## src/rtl/de10_input.sv

```systemverilog
// Debounced DE10 switch/key reader exposed as an IOT register block, with
// sticky press/release/change flags and a maskable interrupt request.
module de10_input #(
  parameter int DEBOUNCE_CYCLES = 500000,
  parameter int CNT_W           = 20
) (
  input  logic        clk,
  input  logic        rst,
  input  logic [9:0]  sw_in,
  input  logic [1:0]  key_in,
  input  logic        sel,
  input  logic [2:0]  addr,
  input  logic        we,
  input  logic [11:0] wdata,
  output logic [11:0] rdata,
  output logic        irq
);

  localparam logic [CNT_W-1:0] CNT_LAST = CNT_W'(DEBOUNCE_CYCLES - 1);

  localparam logic [2:0] A_SW    = 3'd0;
  localparam logic [2:0] A_KEY   = 3'd1;
  localparam logic [2:0] A_SWCHG = 3'd2;
  localparam logic [2:0] A_IEN   = 3'd3;
  localparam logic [2:0] A_CLR   = 3'd7;

  logic [9:0]       sw_s1_q, sw_s2_q;
  logic [1:0]       key_s1_q, key_s2_q;
  logic [CNT_W-1:0] cnt_q, cnt_d;
  logic             tick;

  // Bit layout of histories and debounced state: [11:10] keys (1 = pressed), [9:0] switches.
  logic [11:0] hist0_q, hist1_q, hist2_q;
  logic [11:0] hist0_d, hist1_d, hist2_d;
  logic [11:0] db_q, db_d;
  logic [11:0] in_sync;
  logic [11:0] all1, all0;

  logic [1:0] kpress_q, kpress_d, krel_q, krel_d;
  logic       swchg_q, swchg_d;
  logic [2:0] ien_q, ien_d;
  logic       irq_q, irq_d;

  logic       rd_en, wr_en;
  logic [1:0] kp_set, kr_set, kp_clr, kr_clr;
  logic       sc_set, sc_clr;
  logic       unused_wdata;

  assign unused_wdata = ^wdata[11:5];

  // Sync stage: two flops per raw input; keys idle high (released) out of reset.
  always_ff @(posedge clk) begin
    if (rst) begin
      sw_s1_q  <= 10'd0;
      sw_s2_q  <= 10'd0;
      key_s1_q <= 2'b11;
      key_s2_q <= 2'b11;
    end else begin
      sw_s1_q  <= sw_in;
      sw_s2_q  <= sw_s1_q;
      key_s1_q <= key_in;
      key_s2_q <= key_s1_q;
    end
  end

  assign in_sync = {~key_s2_q, sw_s2_q};

  assign tick  = (cnt_q == CNT_LAST);
  assign cnt_d = tick ? '0 : cnt_q + 1'b1;

  // Debounce: compare against the history as it will be after this tick's shift,
  // so the debounced state moves on the same edge the third agreeing sample lands.
  always_comb begin
    hist0_d = hist0_q;
    hist1_d = hist1_q;
    hist2_d = hist2_q;
    db_d    = db_q;
    all1    = '0;
    all0    = '0;
    if (tick) begin
      hist0_d = in_sync;
      hist1_d = hist0_q;
      hist2_d = hist1_q;
      all1    = hist0_d & hist1_d & hist2_d;
      all0    = ~(hist0_d | hist1_d | hist2_d);
      db_d    = (db_q | all1) & ~all0;
    end
  end

  assign kp_set = db_d[11:10] & ~db_q[11:10];
  assign kr_set = ~db_d[11:10] & db_q[11:10];
  assign sc_set = |(db_d[9:0] ^ db_q[9:0]);

  assign rd_en = sel & ~we;
  assign wr_en = sel & we;

  assign kp_clr = {2{rd_en && (addr == A_KEY)}} | ({2{wr_en && (addr == A_CLR)}} & wdata[1:0]);
  assign kr_clr = {2{rd_en && (addr == A_KEY)}} | ({2{wr_en && (addr == A_CLR)}} & wdata[3:2]);
  assign sc_clr = (rd_en && (addr == A_SWCHG)) || (wr_en && (addr == A_CLR) && wdata[4]);

  // A set event on the same edge as a clear wins.
  always_comb begin
    kpress_d = (kpress_q & ~kp_clr) | kp_set;
    krel_d   = (krel_q & ~kr_clr) | kr_set;
    swchg_d  = (swchg_q & ~sc_clr) | sc_set;
    ien_d    = ien_q;
    if (wr_en && (addr == A_IEN)) begin
      ien_d = wdata[2:0];
    end
    irq_d = (|(kpress_q & {2{ien_q[0]}})) | (|(krel_q & {2{ien_q[1]}})) | (swchg_q & ien_q[2]);
  end

  always_ff @(posedge clk) begin
    if (rst) begin
      cnt_q    <= '0;
      hist0_q  <= '0;
      hist1_q  <= '0;
      hist2_q  <= '0;
      db_q     <= '0;
      kpress_q <= '0;
      krel_q   <= '0;
      swchg_q  <= 1'b0;
      ien_q    <= '0;
      irq_q    <= 1'b0;
    end else begin
      cnt_q    <= cnt_d;
      hist0_q  <= hist0_d;
      hist1_q  <= hist1_d;
      hist2_q  <= hist2_d;
      db_q     <= db_d;
      kpress_q <= kpress_d;
      krel_q   <= krel_d;
      swchg_q  <= swchg_d;
      ien_q    <= ien_d;
      irq_q    <= irq_d;
    end
  end

  always_comb begin
    rdata = 12'd0;
    if (rd_en) begin
      case (addr)
        A_SW:    rdata = {2'b00, db_q[9:0]};
        A_KEY:   rdata = {6'd0, krel_q, kpress_q, db_q[11:10]};
        A_SWCHG: rdata = {11'd0, swchg_q};
        A_IEN:   rdata = {9'd0, ien_q};
        default: rdata = 12'd0;
      endcase
    end
  end

  assign irq = irq_q;

endmodule
```

## config.mk

```make
export PLATFORM = asap7
export DESIGN_NAME = de10_input
export DESIGN_NICKNAME = d
export VERILOG_FILES = /design/src/rtl/de10_input.sv
export SDC_FILE = /design/constraint.sdc
export NUM_CORES = 1
export LEC_CHECK = 0
export ABC_CLOCK_PERIOD_IN_PS = 370
export BUFFER_PORTS_ARGS = -buffer_cell BUFx2_ASAP7_75t_R
export CORE_UTILIZATION = 53
export CORNER = TC
export CTS_BUF_LIST = BUFx16f_ASAP7_75t_R
export DETAILED_ROUTE_END_ITERATION = 12
export PLACE_DENSITY = 0.8
export SETUP_SLACK_MARGIN = 20.0
export SLEW_MARGIN = 5
export SYNTH_ARGS = -nofsm -noshare
export SYNTH_HDL_FRONTEND = slang
export SYNTH_SLANG_ARGS = --single-unit
```

## constraint.sdc

```tcl
# times in ps, capacitances in fF
create_clock -name clk -period 370 [get_ports clk]
set_input_delay 18.5 -clock clk [delete_from_list [all_inputs] [get_ports clk]]
set_output_delay 18.5 -clock clk [all_outputs]
set_load 1 [all_outputs]
```

=== Word level (Yosys, flattened, before mapping) ===
Cells that the tools add are included.

* Flip-flop bits (word level): 89
* Input port bits: 31
* Output and inout bits: 13
* Logic and storage cells: 68

* $add $sub $neg: 1
* Eq/ne operators: 5
* Muxes and demuxes: 3
* Bitwise gates (word level): 35
* Reductions and logical operators: 11

{| class="wikitable"
|+ Operators by type and width
! cell !! count
|-
| $pmux 10 s4 || 1
|-
| $and 12x12->12 || 3
|-
| $or 12x12->12 || 3
|-
| $not 12->12 || 2
|-
| $add 20x1->20 const B || 1
|-
| $eq 20x19->1 const B || 1
|-
| $and 2x2->2 || 8
|-
| $mux 12 || 1
|-
| $mux 10 || 1
|-
| $not 2->2 || 5
|-
| $reduce_or 10->1 || 1
|-
| $xor 10x10->10 || 1
|-
| $or 2x2->2 || 4
|-
| $eq 3x2->1 const B || 2
|-
| $reduce_or 2->1 || 3
|-
| $logic_and 1x1->1 || 5
|-
| $and 1x1->1 || 4
|-
| $eq 3x1->1 const B || 1
|-
| $eq 3x3->1 const B || 1
|-
| $logic_not 3->1 || 1
|-
| $or 1x1->1 || 3
|-
| $not 1->1 || 2
|-
| $logic_or 1x1->1 || 1
|}

=== Depth between registers and ports, before layout ===
Gate-level depths: netlist (run 1).

* Depth in word-level cells: 10
* Mapped depth: 8
* Gate-level depth less buffers: 6

=== Least setup slack after synthesis (run 1) ===
OpenSTA, ideal clock, no wires.

* Kind: reg2reg
* Start point: register cnt_q[0]
* End point: register cnt_q[19]
* Setup time: 15.0 ps
* Data arrival time: 344.4 ps
* Data required time: 355.0 ps
* Path slack: 10.6 ps
* Stages on the path, launching flop included: 7
* Buffers on the path: 0
* Clock period less this slack: 359.4 ps
* Cell sequence: DFFHQNx1 > OR5x1 > OR5x1 > OR5x1 > OR3x1 > XOR2x2 > AND2x4

* Cells in the longest elaborated chain, start to end: 2
* Elaborated cells on any way between the ends: 3
* Those cells by class: add/sub: 1; eq/ne: 1; reduce/logical: 1

{| class="wikitable"
|+ Ends and longest elaborated chain
! what !! line !! text
|-
| from (decl) || 29 || <nowiki>logic [CNT_W-1:0] cnt_q, cnt_d;</nowiki>
|-
| from (signal assigned) || 126 || <nowiki>cnt_q <= cnt_d;</nowiki>
|-
| branches (longest 2 deep; another with $add 20x1->20) || n/a ||
|}

Several ways; the timed one is not identified.
A chain may end at the register's enable or synchronous reset.

=== Worst setup path in the final report (run 1) ===
* Start point: register cnt_q[2]
* End point: register cnt_q[19]

Same word-level chain as after synthesis.

==> results of run 1 <==
state kept, by name, summed over array words and instances, names as in the netlist, 3 cells and up:
| register | flops |
|---|---|
| hist1_q | 12 |
| ien_q | 3 |
| cnt_q | 20 |
| sw_s2_q | 10 |
| db_q | 12 |
| hist0_q | 12 |
| sw_s1_q | 10 |
layout make-up:
| type | count | area (um^2) |
|---|---|---|
| clock buffer | 9 | 2.89 |
| tap | 76 | 2.22 |
| fill | 528 | 40.9 |
| clock inverter | 3 | 0.175 |
| timing repair buffer | 58 | 4.46 |
| inverter | 43 | 1.88 |
| multi-input combinational | 272 | 27.8 |
| tie | 2 | 0.0875 |
| sequential | 89 | 26.0 |
placed cells by master, fill, tap and decap left out:
master and count:
OR2x2 10, NAND2x1 49, TIELOx1 2, AND3x1 26, AND5x1 3, AOI21x1 6
XOR2x2 3, BUFx6f 1, AND2x4 1, XNOR2x2 1, OAI22x1 3, OR4x1 9
AO21x1 18, OR5x1 5, INVx2 3, BUFx3 11, BUFx16f 9, AND4x1 8
AOI221x1 5, AND2x2 25, OA211x2 29, DFFHQNx1 89, AO32x1 1, BUFx2 46
OAI21x1 7, OA33x2 1, OR3x1 22, NAND3x1 1, AO33x2 3, OA21x2 5
INVx1 43, NOR3x1 1, OA31x2 1, NOR2x1 22, AOI211x1 7
synth_stat cells (all sizes together):
cell type	count	area, um^2
OR4	9	0.919
AOI211	7	1.22
AO21	18	1.57
AND2	26	2.33
NAND2	49	4.29
OR5	5	0.583
NAND3	1	0.160
TIELO	1	0.0437
XNOR2	1	0.160
AND3	26	2.27
OA33	1	0.146
AOI221	5	1.02
BUF	22	1.60
AOI21	6	0.700
OAI22	3	0.437
OR2	10	0.875
OA21	5	0.510
DFFHQN	89	26.0
OA211	29	3.38
OR3	22	1.92
AND5	3	0.350
AO32	1	0.117
INV	43	1.88
OA31	1	0.219
NOR2	22	1.92
NOR3	1	0.160
AND4	8	0.816
XOR2	3	0.481
OAI21	7	0.816
AO33	3	0.437
repair_timing:
item / CTS / global route
endpoints found under the setup margin: 0 / 0
setup buffers: 0 / 0
hold buffers: 12 / 0
endpoints found under the hold margin: 12 / 0
gates resized for setup: 0 / 0
logic make-up (layout without fill, tap and decap cells):
group / count (synthesis) / count (layout) / synth area share [%]
AO/OA/AOI/OAI: 86 / 86 / 18.5
AND/OR/NAND/NOR: 182 / 182 / 29.0
XOR/XNOR: 4 / 4 / 1.12
buffers and inverters: 65 / 113 / 6.08
other: 1 / 2 / 0.0763
flip-flops: 89 / 89 / 45.3
worst paths after layout:
path                 end        start  slack (ps)
min reg2reg  key_s2_q[1]  key_s1_q[1]          46
min          kpress_q[1]     wdata[1]           5
max reg2reg    cnt_q[19]     cnt_q[2]          29
max            cnt_q[19]     cnt_q[2]          29
critical path: cells and delay by family, from the launching register on:
family	cells	cell delay, ps
flip-flops	1	62
AND/OR/NAND/NOR	5	229
XOR/XNOR	1	36
where the power goes:
group          switching, mW  internal (mW)  total (mW)
Clock                  0.104          0.168       0.273
Combinational         0.0134         0.0125      0.0259
Sequential           0.00325          0.292       0.295
metal layers:
layer / GRT usage [%] / share of wire (%)
M2: 17.4 / 41
M3: 14.4 / 48
M4: 2.11 / 8.4
M5: 2.97 / 2.8
M6: 0 / 0
M7: 0 / 0
==> impl_metrics.tcl, run 1 <==
set metrics [dict create \
    period_minus_slack_ps 341 \
    h-tree-depth 3 \
    dp_slack_ps 30.2 \
    max-cap-violations 0 \
    maxSlewHeadroom_pct 64.3 \
    track_usage_pct 7.51 \
    grt_max_degree 31 \
    core_um2 106 \
    crit_type "reg -> reg" \
    utilization_pct 61.6 \
    min_period_over_period_pct 92.2 \
    drt-vias-per-instance 6.93 \
    initial_core_util_pct 53.9 \
    hold_depth 3 \
    hold_viol_final 0 \
    crit_slowest_cell "OR5x1" \
    dp.cells 528 \
    ant_nets 0 \
    drive_above_1_share_pct 31.3 \
    antenna_cells 0 \
    p_per_area_nw_per_um2 9070 \
    grt_pass1_wl_mm 1.51 \
    wl_m4_um 76 \
    leakagePower_nw 60.3 \
    endpoint_kind "flop" \
    place_area_um2 61.6 \
    critPathArrivalTime_ps 376 \
    rsz0062_at_grt "false" \
    critPathMaxFanout 6 \
    die_y_um 12.4 \
    wl_um 907 \
    finalSetupTns_ps 0 \
    synth_area_um2 57.3 \
    io_pins 44 \
    outcome "finished, final reports clean" \
    dp_hpwl_um 646 \
    ys_seq_area_share_pct 45.3 \
    drc 0 \
    die_width_um 12.4 \
    cp.required_ps 405 \
    avgSynthCellArea_um2 0.134 \
    fin_ws_ps 29.0 \
    cts_max_path_buffers 2 \
    skew_ps 4.35 \
    wl_m3_um 431 \
    power.total_mw 0.594 \
    r2r_cells 6 \
    fmax_ghz 2.93 \
    grt_pass1_vias 3442 \
    die-area_um2 154 \
    setup_viol 0 \
    drt_iter0_drc 75 \
    wl_per_cell_um 1.64 \
    hold_path_class "in -> reg" \
    synth_cell_types 31 \
    synth-seq-cells 89 \
    rows 38 \
    clkSinkCount 89 \
    cts_made_buffers 9 \
    worstMarginPinSlew_ps 114 \
    start_kind "flop" \
    dr.pass1.iters 4 \
    holdWs_ps 4.55 \
    insertion_delay_ps 48 \
    io_buffers 34 \
    slowest_delay_ps 66 \
    gr-total-overflow 0 \
    fin_nets 506 \
    area_growth_pct 14.3 \
    cpMostUsedCell "OR5x1" \
    peakVddDrop_v 0.00363 \
    ys_warn_count 1 \
    syn_inst 427 \
    path_clk_slew_ps 11 \
    cts_tree "built" \
    fin_cells 552 \
    gp_congestion 0.525 \
    crit_chain "OR5x1, OR5x1, OR5x1, OR3x1, XOR2x2, AND2x4" \
    design_area_um2 65.5 \
    cts-root-buf "BUFx16f" \
    via_count 3824 \
    slew_viol_final 0 \
    drt-m2-wl_um 373 \
]
Note: power is estimated with default switching activity, not from simulation.
==> inputs of run 2 (changes only) <==
ABC_CLOCK_PERIOD_IN_PS = 350   (was 370)
CORE_UTILIZATION = 55   (was 53)
clock period = 350 ps   (was 370 ps; I/O delays follow)
==> impl_metrics.tcl, run 2 (synthesis results as in run 1) <==
set metrics [dict create \
    dp.cells 527 \
    path_buf_inv 1 \
    leakagePower_nw 61.8 \
    area_growth_pct 15.7 \
    top_register "cnt_q" \
    cp_top_family "simple AND/OR/NAND/NOR gates" \
    ant_nets 0 \
    grt_pass1_vias 3609 \
    h-tree-depth 3 \
    rows 37 \
    drive_above_1_share_pct 32.1 \
    p_int_mw 0.520 \
    core_um2 101 \
    switchingPower_mw 0.136 \
    crit_type "reg -> reg" \
    worstMarginPinSlew_ps 120 \
    drt_iter0_drc 94 \
    cts-root-buf "BUFx16f" \
    gp_congestion 0.542 \
    via_count 3784 \
    grt_pass1_wl_mm 1.57 \
    cts_max_path_buffers 2 \
    critPathArrivalTime_ps 356 \
    initial_core_util_pct 56.5 \
    track_usage_pct 7.93 \
    final_cell_mix "DFFHQNx1 (89), NAND2x1 (49), INVx1 (46), BUFx2 (46), OA211x2 (29)" \
    antenna_cells 0 \
    start_kind "flop" \
    cts_tree "built" \
    drt-vias-per-instance 6.79 \
    holdWs_ps 1.68 \
    wl_per_cell_um 1.65 \
    setup_viol 0 \
    io_buffers 34 \
    wl_um 919 \
    outcome "finished, final reports clean" \
    die_y_um 12.2 \
    fin_nets 509 \
    insertion_delay_ps 50 \
    largest_reg_flops 20 \
    hold_viol_final 0 \
    slowest_delay_ps 58 \
    rsz0062_at_grt "true" \
    p_comb_share_pct 4.2 \
    dr.pass1.iters 4 \
    hold_path_class "in -> reg" \
    layout_commonest_cell "DFFHQNx1" \
    die-area_um2 149 \
    critPathMaxFanout 4 \
    endpoint_kind "flop" \
    p_per_area_nw_per_um2 9890 \
    min_period_over_period_pct 91.9 \
    crit_chain "OR5x1, OR5x1, OR5x1, BUFx3, OR2x2, NAND2x1, AND3x1" \
    clkSinkCount 89 \
    cpMostUsedCell "OR5x1" \
    fill_cells 530 \
    crit_slowest_cell "DFFHQNx1" \
    swShare_pct 20.7 \
    gr-total-overflow 0 \
    max-cap-violations 0 \
    seqPwrFrac_pct 47.5 \
    cts_made_buffers 9 \
    period_minus_slack_ps 322 \
    drc 0 \
    fmax_ghz 3.11 \
    peakVddDrop_v 0.00426 \
    maxSlewHeadroom_pct 62.5 \
    slew_viol_final 0 \
    clockPowerShare_pct 48.3 \
    cp.required_ps 384 \
    grt_max_degree 31 \
    die_width_um 12.2 \
    fin_cells 557 \
    skew_ps 6.02 \
    io_pins 44 \
    path_clk_slew_ps 12 \
    dp_hpwl_um 642 \
]
run 2: cell types whose count changed in the layout (fill, tap and decap cells not counted), sizes merged:
cell  before  now
BUF       67   71
INV       46   49
run 2: what timing repair did:
| action | in CTS | in global routing |
|---|---|---|
| hold endpoints to repair | 12 | 0 |
| gates cloned | 0 | 0 |
| setup buffers | 0 | 2 |
| hold buffers | 12 | 0 |
| pin swaps | 1 | 1 |
| setup endpoints to repair | 1 | 7 |
| resized for setup | 0 | 3 |
run 2: power groups by stage:
| stage | clock network, mW | registers [mW] | logic, mW |
|---|---|---|---|
| after floorplan | 0 | 0.319 | 0.0178 |
| after global placement | 0 | 0.319 | 0.0249 |
| after detailed placement | 0 | 0.319 | 0.0251 |
| after CTS | 0.320 | 0.312 | 0.0275 |
| after global routing | 0.330 | 0.312 | 0.0290 |
| final | 0.317 | 0.312 | 0.0274 |
run 2: metrics by stage:
stage                     setup slack, ps  utilization [%]  TNS (ps)  instance area, um^2  total power, mW
final                                28.3             65.4         0                 66.3            0.656
after detailed placement             12.2             60.7         0                 61.6            0.344
after global placement               17.7             60.7         0                 61.6            0.344
after CTS                            21.0             65.1         0                 66.0            0.659
after floorplan                     -9.27                -     -9.27                 57.4            0.337
after global routing                 19.6             65.4         0                 66.3            0.671
run 2: worst paths after layout:
check,startpoint,cells past startpoint,to,slack (ps)
max,cnt_q[3],7,cnt_q[16],28
max reg2reg,cnt_q[3],7,cnt_q[16],28
min,wdata[1],3,kpress_q[1],2
min reg2reg,key_s1_q[0],1,key_s2_q[0],46
run 2: per-layer routing:
layer | GRT usage, % | routed length [um] | share of wire, % | vias to the layer above
M1 | - | - | - | 1575
M2 | 18.5 | 390 | 42 | 2010
M3 | 15.1 | 430 | 47 | 177
M4 | 2.30 | 73 | 7.9 | 22
M5 | 3.04 | 24 | 2.6 | 0
M6 | 0 | 0 | 0 | 0
M7 | 0 | 0 | 0 | -
run 2: cell type report:
| class | count | area [um^2] | share of cell area (%) |
|---|---|---|---|
| Clock buffer | 10 | 3.21 | 4.84 |
| Clock inverter | 6 | 0.306 | 0.462 |
| Inverter | 43 | 1.88 | 2.84 |
| Multi-Input combinational cell | 272 | 28.0 | 42.2 |
| Sequential cell | 89 | 26.0 | 39.1 |
| Tap cell | 74 | 2.16 | 3.25 |
| Tie cell | 2 | 0.0875 | 0.132 |
| Timing Repair Buffer | 61 | 4.75 | 7.17 |
run 2: worst register-to-register path: stages, from the launching register on:
cell and delay [ps]:
DFFHQNx1 58, OR5x1 55, OR5x1 51, OR5x1 52, BUFx3 27, OR2x2 27, NAND2x1 11, AND3x1 26
